$ cat src/rtl/tx_frame_arbiter.sv
// Packet-level round-robin arbiter feeding packet_tx. It locks one source for a
// whole frame, then forces GAP_CYCLES idle cycles before the next arbitration.
module tx_frame_arbiter #(
    parameter int NUM_SRC    = 2,
    parameter int GAP_CYCLES = 4,
    parameter int IDX_W      = (NUM_SRC > 1) ? $clog2(NUM_SRC) : 1
) (
    input  logic                 clk,
    input  logic                 rst,
    input  logic [8*NUM_SRC-1:0] s_axis_tdata,
    input  logic [NUM_SRC-1:0]   s_axis_tvalid,
    input  logic [NUM_SRC-1:0]   s_axis_tlast,
    output logic [NUM_SRC-1:0]   s_axis_tready,
    output logic [7:0]           m_axis_tdata,
    output logic                 m_axis_tvalid,
    output logic                 m_axis_tlast,
    input  logic                 m_axis_tready,
    output logic [IDX_W-1:0]     grant_id,
    output logic                 busy
);

    localparam int GAP_W = (GAP_CYCLES > 1) ? $clog2(GAP_CYCLES) : 1;
    localparam logic [GAP_W-1:0] GAP_INIT = GAP_W'((GAP_CYCLES > 0) ? GAP_CYCLES - 1 : 0);
    localparam logic [IDX_W-1:0] PTR_RST  = IDX_W'(NUM_SRC - 1);
    localparam logic [IDX_W:0]   NUM_EXT  = (IDX_W + 1)'(NUM_SRC);

    typedef enum logic [1:0] {
        IDLE = 2'd0,
        SEND = 2'd1,
        GAP  = 2'd2
    } state_t;

    state_t           state_q, state_d;
    logic [IDX_W-1:0] grant_q, grant_d;
    logic [IDX_W-1:0] ptr_q, ptr_d;
    logic [GAP_W-1:0] gap_q, gap_d;

    logic             any_req;
    logic [IDX_W-1:0] pick;
    logic [IDX_W:0]   cand;
    logic [7:0]       sel_data;
    logic             sel_valid;
    logic             sel_last;

    always_ff @(posedge clk) begin
        if (rst) begin
            state_q <= IDLE;
            grant_q <= '0;
            ptr_q   <= PTR_RST;
            gap_q   <= '0;
        end else begin
            state_q <= state_d;
            grant_q <= grant_d;
            ptr_q   <= ptr_d;
            gap_q   <= gap_d;
        end
    end

    // Scan nearest-last so the first requester after the pointer wins.
    always_comb begin
        any_req = 1'b0;
        pick    = ptr_q;
        cand    = '0;
        for (int k = NUM_SRC; k >= 1; k--) begin
            cand = {1'b0, ptr_q} + (IDX_W + 1)'(k);
            if (cand >= NUM_EXT) begin
                cand = cand - NUM_EXT;
            end
            if (s_axis_tvalid[cand[IDX_W-1:0]]) begin
                any_req = 1'b1;
                pick    = cand[IDX_W-1:0];
            end
        end
    end

    always_comb begin
        sel_data  = '0;
        sel_valid = 1'b0;
        sel_last  = 1'b0;
        for (int i = 0; i < NUM_SRC; i++) begin
            if (grant_q == IDX_W'(i)) begin
                sel_data  = s_axis_tdata[8*i +: 8];
                sel_valid = s_axis_tvalid[i];
                sel_last  = s_axis_tlast[i];
            end
        end
    end

    always_comb begin
        state_d = state_q;
        grant_d = grant_q;
        ptr_d   = ptr_q;
        gap_d   = gap_q;
        case (state_q)
            IDLE: begin
                if (any_req) begin
                    grant_d = pick;
                    ptr_d   = pick;
                    state_d = SEND;
                end
            end
            SEND: begin
                if (sel_valid && sel_last && m_axis_tready) begin
                    if (GAP_CYCLES > 0) begin
                        state_d = GAP;
                        gap_d   = GAP_INIT;
                    end else begin
                        state_d = IDLE;
                    end
                end
            end
            GAP: begin
                if (gap_q == '0) begin
                    state_d = IDLE;
                end else begin
                    gap_d = gap_q - GAP_W'(1);
                end
            end
            default: state_d = IDLE;
        endcase
    end

    // Pure combinational pass-through of the granted source while in SEND.
    always_comb begin
        s_axis_tready = '0;
        m_axis_tdata  = '0;
        m_axis_tvalid = 1'b0;
        m_axis_tlast  = 1'b0;
        if (state_q == SEND) begin
            m_axis_tdata  = sel_data;
            m_axis_tvalid = sel_valid;
            m_axis_tlast  = sel_last;
            for (int i = 0; i < NUM_SRC; i++) begin
                if (grant_q == IDX_W'(i)) begin
                    s_axis_tready[i] = m_axis_tready;
                end
            end
        end
    end

    assign grant_id = grant_q;
    assign busy     = (state_q != IDLE);

endmodule

$ cat config.mk
export PLATFORM = ihp-sg13g2
export DESIGN_NAME = tx_frame_arbiter
export DESIGN_NICKNAME = d
export VERILOG_FILES = /design/src/rtl/tx_frame_arbiter.sv
export SDC_FILE = /design/constraint.sdc
export NUM_CORES = 1
export LEC_CHECK = 0
export BUFFER_PORTS_ARGS = -buffer_cell sg13g2_buf_2
export CORE_AREA = 22 22 85 88
export DETAILED_ROUTE_END_ITERATION = 12
export DIE_AREA = 0 0 107 110
export RECOVER_POWER = 50
export SLEW_MARGIN = 20
export SYNTH_ARGS = -nofsm -noshare
export SYNTH_HDL_FRONTEND = slang
export SYNTH_SLANG_ARGS = --single-unit
$ cat constraint.sdc
create_clock -name clk -period 0.8 [get_ports clk]
set_input_delay 0.16 -clock clk [delete_from_list [all_inputs] [get_ports clk]]
set_output_delay 0.16 -clock clk [all_outputs]
set_load 0.02 [all_outputs]
-- After elaboration in Yosys (flattened, before gate mapping)
Cells that the tools add are included.
W data, S select, Z words.
- word-level logic and storage cells: 54
- output and inout port bits: 14
- flip-flop bits (word level): 6
- add/subtract/negate cells: 5
- order comparisons: 4
- equal/unequal tests: 6
- reduce and logical (&&, ||, !) cells: 9
- mux-type cells: 26
- operator list (kind ; count):
    $mux W1 ; 16
    $mux W8 ; 2
    $mux W2 ; 6
    $ne A2 B2 Y1 const B ; 4
    $pmux W2 S3 ; 1
    $reduce_and A3 Y1 ; 2
    $ge A2 B2 Y1 const B ; 2
    $logic_not A2 Y1 ; 2
    $lt A1 B2 Y1 const B ; 2
    $pmux W2 S2 ; 1
    $reduce_bool A2 Y1 ; 2
    $add A1 B1 Y2 const B ; 1
    $add A1 B2 Y2 const B ; 1
    $eq A2 B1 Y1 const B ; 1
    $eq A2 B2 Y1 const B ; 1
    $logic_and A1 B1 Y1 ; 2
    $reduce_and A2 Y1 ; 1
    $sub A1 B1 Y1 const B ; 2
    $sub A2 B1 Y2 const B ; 1

-- Logic depth before layout (Yosys ltp)
Gate-level depths: netlist (run 1).
- word-level depth: 9
- gate-level depth with buffers: 4
- gate-level depth less buffers: 3

-- Worst setup path before layout (run 1)
Ideal clock, no wire load.
- kind: reg-to-output
- start point: register grant_q, in the netlist grant_id
- end point: output port m_axis_tdata[0]
- setup slack: -47 ps
- arrival time: 687 ps
- buffers on the path: 1
- stages on the path, launching flop included: 5
- path through: dfrbpq_1 inv_1 buf_1 nand2_1 a21oi_1
- word-level cells in the longest chain between the ends: 2
- RTL lines (item ; RTL line ; source):
    start: declaration ; 34 ; logic [IDX_W-1:0] grant_q, grant_d;
    start signal: assignment ; 53 ; grant_q <= grant_d;
    $mux W8 ; 81 ; if (grant_q == IDX_W'(i)) begin
    $mux W8 ; 129 ; if (state_q == SEND) begin
    end: declaration ; 14 ; output logic [7:0] m_axis_tdata,
Every way passes these cells.

-- Final worst setup path (run 1)
- start point: register grant_q, in the netlist grant_id
- end point: output port m_axis_tdata[2]
Same word-level chain as after synthesis.

==> summary by stage, run 1 <==
Die
The floorplan step defined a die boundary enclosing between 0.01 and 0.015 mm2. The initial utilization of the core area, before any placement, comes to about a fifth. Pin placement for this block handled 37 I/O pins. The horizontal die dimension is approximately 110 um.

From bottom edge to top edge, the die measures between 100 and 150 um. The number of well taps is 0. The placement row count is 17. After floorplanning, the core was sized to cover between 0.004 and 0.005 mm2.

GRT
Global routing finished with a remaining overflow of 0. The largest net degree at the start of global routing is 9. The first global-routing pass estimated about 4200 um of wire. The via count of the first global-routing pass is between 600 and 700. The global router's overall resource usage is 3.32%. The initial antenna violation count came to 0.

Critical path
Along the worst path, the maximum fanout reaches 4. STA classifies the critical path startpoint as a register. The depth of the most critical reg-to-reg path is 5. The critical path ends at m_axis_tdata[2]. The worst setup path is of the register to output port kind. The critical path runs through a total of 5 cells. The reg2reg setup slack is -0.05 ns. Data arrives at the worst endpoint at between 0.7 and 0.8 ns. At the worst endpoint, the required time is approximately 0.64 ns. The slowest stage of the critical path is the sg13g2_dfrbpq_2 cell. For this run, the slowest stage of the critical path takes approximately 0.21 ns.

The launch point of the worst path is grant_id. The capture instance of the worst register-to-register path is state_q[1]. The critical path buffer and inverter count is 3. The worst setup path is captured at an output port. The launching point of the worst reg2reg path is grant_id. Walking the worst path, the cells encountered are inv_4 > buf_2 > nand2_1 > a21oi_2 > buf_8. In this design, the largest share of critical-path delay is due to buffers and inverters.

Cells and area
Compared with the post-synthesis result, the final layout area differs by 87.4%. The repair_antennas step left the layout with diodes totalling 0. For this run, the share of the core covered by cells in the final layout is just under 40%. The area of combinational cells with multiple inputs is 588 um2. The register area is 299 um2. The top cell types in the final layout, fill and taps aside, are sg13g2_buf_2 (40), sg13g2_nand2_1 (22), sg13g2_a21oi_2 (11). The filler cell count is 269. The fraction of layout cells with a size suffix above 1 is between 50% and 60%. The count of cells in the finished layout, fillers not included, comes to ~130. The net count of the finished layout is between 150 and 200. The library cell used most frequently in the layout, excluding fill and tap cells, is sg13g2_buf_2.

Timing
Setup violations remaining at the end of the flow were counted as 16. The maximum clock skew at final layout is 0.000354 ns. The smallest setup slack after layout is -0.141 ns. Setup repair after global routing could not meet its margin everywhere.

The number of pins with negative max-slew slack in the final report is 0. The worst path uses 118% of the clock period. For the pin with the worst max-slew slack, the measured transition is around 0.19 ns. For this run, the top clock speed supported by timing is between 1 and 1.5 GHz. The worst path in the final design needs a cycle of 0.941 ns, including I/O delays and setup. The worst pin sits at a relative slew slack of 92.5%. The count of endpoints failing hold in the final timing report came to 0. The max-fanout violation count is 0.

Pwr
The leakage power of the design is about 170 nW. The highest ir drop seen on vdd is roughly 3.2 mV. The cell-internal power is 0.000650 W. The clock network fraction of design power is approximately 16%. The share of total power in combinational logic is around 34%. The power per cell area is around 560 mW/mm2. The reported net switching power is around 0.00022 W. Of the total power, the share spent switching nets is ~25%. The sequential cell fraction of total power is between 40% and 50%.

The final total power is 0.000871 W.

Outcome
The run finished, with violations left. The checks that failed: setup timing.

Clock tree
The cell at the root of the clock tree is sg13g2_buf_2. The clock-pin slew on the worst setup and hold paths is about 0.04 ns. The number of clock sinks seen by CTS is 6. TritonCTS built the clock tree.

Counting the buffers created by CTS gives 3. The clock passes through at most 2 buffers. The number of levels in the clock H-tree is 1. The insertion delay to the later sink of the worst-skew pair is approximately 0.14 ns. The number of hold buffers added after CTS is 0.

Run
Max-cap violations in this run came to 0.

Routing
The via total after detailed routing is 650. The total wirelength of the detailed-routed design is between 2000 and 3000 um. The count of nets left with antenna violations after detail routing is 0. The mean number of vias per cell is roughly 5.1. For this run, design rule violations remaining after detail routing come to 0.

The pre-antenna-repair detailed-routing pass consisted of 4 iterations. Dividing the detail-routed wire length by the instance count gives approximately 23 um. The number of design-rule violations left by the first detailed-router iteration is 35.

Placed design
Routability-driven placement finished with a final weighted congestion of about 0.54. The number of buffers added on ports is 36. The HPWL reported at the end of detailed placement is 2380 um. The number of placed instances with taps included is around 120.

Synthesis
The sequential cell area fraction in the yosys report is a little over a third. The number of instances in the synthesized netlist is 69. Summing the areas of all compound-gate instances in the mapped netlist gives between 20% and 30% of the synthesized area. The largest area contributor in the synthesized netlist is sg13g2_dfrbpq_1.

Ranked by total cell area, the synthesized netlist is headed by sg13g2_dfrbpq_1 (35%), sg13g2_nand2_1 (19%), sg13g2_a21oi_1 (16%), sg13g2_a21o_1 (6.1%), sg13g2_nand3_1 (3.3%). By area, the combinational part of the netlist is dominated by simple AND/OR/NAND/NOR gates. The mapped cell area is around 830 um2. The share of synthesized area in the top cell type comes to between 30% and 40%. After Yosys synthesis, XOR and XNOR cells account for 0% of the synthesized area. Synthesis inferred 6 register bits. After synthesis, the share of cell area in mux cells is 0%. The mean cell area of the mapped netlist is about 12 um2. The number of synthesis warnings is 1. After Yosys synthesis, and, or, nand and nor cells account for around a third of the synthesized area. The synthesized netlist contains 16 unique library cells.

Hold path
The path class of the tightest hold or removal check is input pin to register.
-- worst min path at each step --
stage	from	to	slack [ns]	cells past startpoint
floorplan	rst	gap_q[1]	0.21	1
global placement	gap_q[1]	gap_q[1]	0.31	2
detailed placement	state_q[1]	state_q[0]	0.31	1
CTS	rst	state_q[1]	0.17	2
global route	rst	gap_q[1]	0.18	2
finish	rst	gap_q[1]	0.18	2
-- worst reg2reg max path, delay by kind of cell, from the launching register on --
| family | cells | stage delay, ns |
|---|---|---|
| flops | 1 | 0.21 |
| simple gates | 1 | 0.12 |
| compound gates | 2 | 0.22 |
| buf+inv | 2 | 0.19 |
-- synth_stat cells (all sizes together) --
library cell	n
nand2	22
a21oi	15
dfrbpq	6
a21o	4
buf	3
nand3	3
nor2	3
inv	2
nand2b	2
nand3b	2
o21ai	2
a221oi	1
nor2b	1
nor3	1
nor4	1
tiehi	1
-- metal layers --
layer   global-route usage, %  wire (um)  vias to the layer above  share of wire, %
Metal3                   5.57       1490                       10                51
Metal5                      0          0                        -                 0
Metal4                      0         41                        0               1.4
Metal2                   7.97       1390                      286                48
Metal1                      -          -                      354                 -
-- logic make-up after synthesis --
family / Yosys count
AOI/OAI and AO/OA: 22
buffers and inverters: 5
DFF: 6
other: 1
and+or+nand+nor: 35
-- power by group through the flow --
stage / registers (W) / logic, W / clock network [W]
CTS: 0.000431 / 0.000271 / 0.000147
detailed placement: 0.000434 / 0.000231 / 0
global placement: 0.000433 / 0.000227 / 0
global route: 0.000434 / 0.000322 / 0.000161
finish: 0.000434 / 0.000298 / 0.000140
floorplan: 0.000435 / 0.000116 / 0
-- flip-flops by register name, summed over array words and instances, names as in the netlist --
signal,count
state_q,2
ptr_q,1
grant_id,1
gap_q,2
-- final cells by class --
| class | count | area share [%] |
|---|---|---|
| Timing Repair Buffer | 54 | 37.7 |
| Tie cell | 6 | 2.78 |
| Sequential cell | 6 | 19.1 |
| Multi-Input combinational cell | 57 | 37.6 |
| Clock buffer | 3 | 1.74 |
| Inverter | 2 | 1.04 |
-- through the flow --
step / TNS, ns / instance area [um2] / hold slack (ns) / setup WS [ns]
global route: -2.04 / 1560 / 0.182 / -0.179
detailed placement: -0.0768 / 1330 / 0.310 / -0.0232
CTS: -1.22 / 1470 / 0.166 / -0.104
global placement: 0 / 1330 / 0.312 / 0.00729
finish: -1.19 / 1560 / 0.179 / -0.141
floorplan: 0 / 927 / 0.213 / 0.0213
-- what timing repair did --
| item | CTS | global route |
|---|---|---|
| setup endpoints to repair | 13 | 16 |
| resized for setup | 15 | 12 |
| pin swaps | 5 | 3 |
| setup buffers | 4 | 3 |
Note: power is estimated with default switching activity, not from simulation.
==> run 2, diff against run 1 <==
==> constraint.sdc (replaced) <==
create_clock -name clk -period 1.19 [get_ports clk]
set_input_delay 0.238 -clock clk [delete_from_list [all_inputs] [get_ports clk]]
set_output_delay 0.238 -clock clk [all_outputs]
set_load 0.02 [all_outputs]
==> summary by stage, run 2 (synthesis results as in run 1) <==
Placed design
The number of placed instances with taps included is approximately 110. In this run the cell area measured after placement is 0.00121 mm2. The routability-driven placement congestion ratio is ~0.56. Before CTS, the worst setup slack after placement is about 0.21 ns. The number of buffers added on ports is 36. The HPWL reported at the end of detailed placement is approximately 2200 um.

Critical path
At the worst endpoint, the arrival time is between 0.8 and 0.9 ns. The worst setup path is launched from a register. The type of element capturing the critical path is an output port.

The worst register-to-register path begins at grant_id. For the worst flop-to-flop path, the logic depth is 4. The classification of the worst setup path is register to output port.

The required time reported for the critical path endpoint is 0.95 ns. The reg2reg setup slack is around 0.30 ns. The endpoint of the most critical setup path is m_axis_tdata[2]. The capture instance of the worst register-to-register path is gap_q[0].

The largest fanout on the critical path is 6. The launch point of the worst path is grant_id.

Routing
The detailed router placed 586 vias in this run. Dividing the detail-routed via count by the number of cells gives roughly 5.1. The number of detailed-routing iterations run before antenna repair is 2. The Metal3 wire length is about 1500 um. The sum of Metal4 wire segment lengths after detailed routing is ~13 um. The count of nets left with antenna violations after detail routing is 0. The total DRC errors in the routed layout is 0.

The detailed router put a total of around 1100 um of wire on Metal2. After detailed routing, the average wire length per cell comes to about 23 um. The number of design-rule violations left by the first detailed-router iteration is 36. Wires add up to approximately 2600 um.

Cells and area
In the final layout, the registers with the most flip-flops are gap_q: 2 flops, state_q: 2 flops. The most frequent standard cell in the layout excluding fill and tap cells is sg13g2_buf_2. The fraction of layout cells with a size suffix above 1 is 32.2%. The library cells used most frequently in the layout, excluding fill and tap cells, are sg13g2_buf_2 (36), sg13g2_nand2_1 (22), sg13g2_a21oi_1 (15). The final layout contains 140 nets. The layout overhead on the synthesized area is 48.5%. The final standard cell count with taps included and fillers excluded is approximately 120. The repair_antennas step left the layout with diodes totalling 0. Once layout is done, the placed cells without fillers occupy between 0.001 and 0.0015 mm2.

Timing
The count of endpoints failing hold in the final timing report was 0. Adding up every negative setup slack in the final design gives 0 ns. Headroom to the max-slew limit came out at between 90% and 100%. The maximum clock skew at final layout is 0.00242 ns.

The final period utilization is around nine tenths. The number of pins with negative max-slew slack in the final report came to 0. The final critical delay including setup and external delays is approximately 1.1 ns. The worst path meets setup with ~0.11 ns of slack.

The slew at the pin closest to its max-slew limit is ~0.19 ns. Setup repair after global routing left no endpoint under its margin. The max-fanout violation count is 0. The final setup violation count is 0. For this run, the top clock speed supported by timing is 0.925 GHz.

Hold path
In this run the worst hold path is classified as input pin to register.

Clock tree
After clock tree synthesis, the repair step resized 0 gates. TritonCTS built the clock tree. The insertion delay to the later sink of the worst-skew pair is about 0.14 ns. In this run the post-CTS setup repair buffer count came out at 0.

The number of hold buffers added after CTS is 0. The clock-pin slew on the worst setup and hold paths is around 0.04 ns. The number of clock sinks seen by CTS is 6.

The cell sitting at the root of the clock tree is a sg13g2_buf_2. The number of levels in the clock H-tree is 1. Counting the buffers created by CTS gives 3. The clock passes through at most 2 buffers.

GRT
The via count of the first global-routing pass was 614. Entering global routing, the biggest net connects 8 pins. In the global route stage, overall resource usage came out at a little over 3%. The initial antenna violation count is 0.

The wire length of the first global-routing pass is 3790 um. After global routing the overflow that remains totals 0.

Pwr
Net switching is roughly a quarter of the power. The clock network fraction of design power is 18.1%. For this design the ratio of total power to cell area is between 400 and 500 mW/mm2.

In this run the static leakage power is 179 nW. The share of total power in combinational logic is between 20% and 30%. The sequential cell fraction of total power is between 50% and 60%. The reported net switching power is 0.000127 W. IR analysis of the VDD net gives a maximum drop of ~4.1 mV.

The cell-internal power is approximately 0.00039 W. The final total power is 0.000517 W.

Die
In this run the standard cell core region covers 0.00404 mm2. The count of pins on the block boundary is 37. The full die area is about 0.012 mm2. The number of well taps is 0. The chip height is roughly 110 um.

The horizontal die dimension is between 100 and 150 um. The placement row count is 17. The effective utilization at floorplan is 20.7%.

Outcome
The flow ran to the end, and the final reports show no timing, DRC or antenna violations.

Run
The count of maximum capacitance violations is 0.
## run 2: cell count changes in the layout (fill, tap and decap cells not counted), moves of 2 or more
cell             before  now
sg13g2_buf_2         40   36
sg13g2_a21oi_2       11    0
sg13g2_nor2_2         2    0
sg13g2_nor2_1         1    3
sg13g2_dfrbpq_2       3    0
sg13g2_a21oi_1        4   15
sg13g2_buf_8          8    0
sg13g2_dfrbpq_1       3    6
## run 2: worst min-delay path by stage
stage               cells after the start         end  startpoint  slack, ns
CTS                                     2  state_q[1]         rst       0.25
global route                            2  state_q[1]         rst       0.25
finish                                  2  state_q[1]         rst       0.25
floorplan                               1  state_q[0]  state_q[1]       0.28
detailed placement                      1  state_q[0]  state_q[1]       0.32
global placement                        1  state_q[0]  state_q[1]       0.31
## run 2: metal layers
layer	share of wire [%]	up-vias	GRT usage, %
Metal5	0	-	0
Metal4	0.50	0	0
Metal3	56	6	5.70
Metal2	44	253	6.50
Metal1	-	327	-
## run 2: critical path: stages (launching register included)
cell             delay, ns
sg13g2_dfrbpq_1       0.19
sg13g2_inv_1          0.10
sg13g2_buf_1          0.15
sg13g2_nand2_1        0.07
sg13g2_a21oi_1        0.08
sg13g2_buf_2          0.12
## run 2: cell type report
cell class                 instances  area [um2]
fill                             288        2800
multi-input combinational         57         506
timing repair buffer              41         357
sequential                         6         294
tie                                6        43.5
clock buffer                       3        27.2
inverter                           2        10.9
## run 2: power by group through the flow
stage               registers, W  clock network [W]   logic, W
floorplan               0.000292                  0  0.0000671
global placement        0.000291                  0   0.000134
CTS                     0.000289          0.0000963   0.000137
global route            0.000290           0.000103   0.000149
detailed placement      0.000292                  0   0.000136
finish                  0.000290          0.0000937   0.000134
## run 2: per-stage QoR
step	utilization (%)	hold slack [ns]
floorplan	-	0.284
global placement	30.0	0.310
detailed placement	30.0	0.315
CTS	30.7	0.246
global route	30.7	0.249
finish	30.7	0.249
==> run 3, diff against run 2 <==
--- a/config.mk
+++ b/config.mk
@@ -9,7 +9,7 @@
 export CORE_AREA = 22 22 85 88
 export DETAILED_ROUTE_END_ITERATION = 12
 export DIE_AREA = 0 0 107 110
-export RECOVER_POWER = 50
+export RECOVER_POWER = 25
 export SLEW_MARGIN = 20
 export SYNTH_ARGS = -nofsm -noshare
 export SYNTH_HDL_FRONTEND = slang
==> summary by stage, run 3 (synthesis results as in run 1) <==
Critical path
The type of element capturing the critical path is an output port. The classification of the worst setup path is register to output port. The launch point of the worst path is grant_id. Along the worst path, the maximum fanout reaches 6.

The worst setup path is launched from a register. The required time reported for the critical path endpoint is between 0.9 and 1 ns. Setup slack on the worst reg-to-reg path comes out at approximately 0.3 ns. The arrival time reported for the critical path endpoint is approximately 0.84 ns. The startpoint identified for the worst register-to-register timing path is grant_id.

Pwr
The power per cell area is between 400 and 500 mW/mm2. For this design the static power due to leakage is roughly 180 nW. Across the VDD grid, the largest voltage drop is about 4.1 mV.

Timing
The worst pin sits at a relative slew slack of 92.5%. Setup repair after global routing left no endpoint under its margin. The number of pins with negative max-slew slack in the final report is 0. The final setup TNS is 0 ns.

Derived from the worst setup path, the maximum achievable clock frequency is a little over 0.9 GHz. Hold is met by around 0.25 ns. The slew at the pin closest to its max-slew limit is between 0.15 and 0.2 ns.

Of the available clock period, the critical path in the final layout requires 90.9%. Subtracting the final worst setup slack from the clock period gives around 1.1 ns. The count of endpoints failing hold in the final timing report is 0. The final setup violation count is 0. The max-fanout violation count was 0. The maximum clock skew at final layout is about 0.0024 ns.

Routing
The number of design-rule violations left by the first detailed-router iteration is 36. After detailed routing, the total wire length is approximately 2600 um. The detail route stage leaves a number of antenna-violating nets equal to 0.

The number of detailed-routing iterations run before antenna repair is 2. Detailed routing inserted a total of around 590 vias. The total DRC errors in the routed layout is 0. Dividing the detail-routed via count by the number of cells gives around 5.1. Dividing the detail-routed wire length by the instance count gives 22.7 um.

Die
In this run the count of I/O pins placed on the die edge is 37. The die covers about 0.012 mm2. The number of well taps is 0. The effective utilization at floorplan is about a fifth.

The floorplan step set the die width to 107 um. Row generation in the floorplan step produced 17 rows. The floorplan step defined a core boundary enclosing a little over 0.004 mm2. In this run the vertical extent of the chip is approximately 110 um.

Cells and area
The layout overhead on the synthesized area is 49.1%. The library cell used most frequently in the layout, excluding fill and tap cells, is sg13g2_buf_2. The largest registers in the layout are gap_q: 2 flops, state_q: 2 flops. In the final design database the tool counted 140 nets.

In the layout the commonest cells are sg13g2_buf_2 (39), sg13g2_nand2_1 (22), sg13g2_a21oi_1 (15). The antenna diode count is 0. The fraction of layout cells with a size suffix above 1 is approximately a third.

Clock tree
The number of levels in the clock H-tree is 1. The maximum clock insertion buffer count is 2. The number of setup buffers added after CTS is 0. The cell at the root of the clock tree is sg13g2_buf_2.

The total clock buffers created by CTS is 3. TritonCTS built the clock tree. The number of clock sinks seen by CTS is 6. The clock reaches the later pin of the worst-skew pair after 0.14 ns.

After clock tree synthesis, the clock-pin slew on the worst setup and hold paths is 0.04 ns.

Hold path
The startpoint identified for the worst hold timing path is rst. The type of the most critical hold path is input pin to register.

GRT
The first global-routing pass estimated about 3800 um of wire. After global routing the overflow that remains totals 0. The via count of the first global-routing pass is around 600. The largest net degree at the start of global routing is 8. Across every metal layer, demand over resource in global routing totals ~3.0%.

The initial antenna violation count was 0.

Placed design
Detailed placement ended at an HPWL of approximately 2200 um. Input and output buffers added on the ports amount to 36. The routability-driven placement congestion ratio is 0.556.

Run
The count of maximum capacitance violations is 0.

Outcome
The flow ran to the end, and the final reports show no timing, DRC or antenna violations.
[run 3: cell type report]
type	instances	area (um2)
multi-input combinational	57	506
inverter	2	10.9
sequential	6	294
tie	6	43.5
clock buffer	3	27.2
timing repair buffer	41	363
fill	286	2800
[run 3: per-stage QoR]
step           std cells  total power [W]  cell area [um2]  setup WS (ns)  utilization, %
3_3_place_gp         112         0.000425             1210          0.268            30.0
5_1_grt              115         0.000544             1240         0.0122            30.8
2_1_floorplan         74         0.000360              871          0.265               -
3_5_place_dp         112         0.000428             1210          0.206            30.0
6_report             115         0.000519             1240          0.109            30.8
4_1_cts              115         0.000522             1240         0.0430            30.7
[run 3: worst paths after layout]
check,endpoint,cells after the start
worst max-delay path,m_axis_tdata[2],5
worst min-delay path,state_q[1],2
worst max register to register,gap_q[0],4
worst min register to register,state_q[0],1
[run 3: repair_timing]
action	CTS	global route
setup endpoints to repair	0	7
hold buffers	0	0
resized for setup	0	2
[run 3: metal layers]
layer / share of wire [%] / track usage (%) / wire length [um]
Metal2: 44 / 6.50 / 1140
Metal3: 56 / 5.70 / 1460
Metal4: 0.50 / 0 / 13
Metal5: 0 / 0 / 0
[run 3: report_power, final]
| part | switching (W) | internal, W |
|---|---|---|
| Clock | 0.0000441 | 0.0000494 |
| Combinational | 0.0000762 | 0.0000591 |
| Sequential | 0.00000721 | 0.000282 |
[run 3: critical path, cell delays in order, from the launching register on]
cell	delay [ns]
sg13g2_dfrbpq_1	0.19
sg13g2_inv_1	0.10
sg13g2_buf_1	0.15
sg13g2_nand2_1	0.07
sg13g2_a21oi_1	0.08
sg13g2_buf_2	0.12
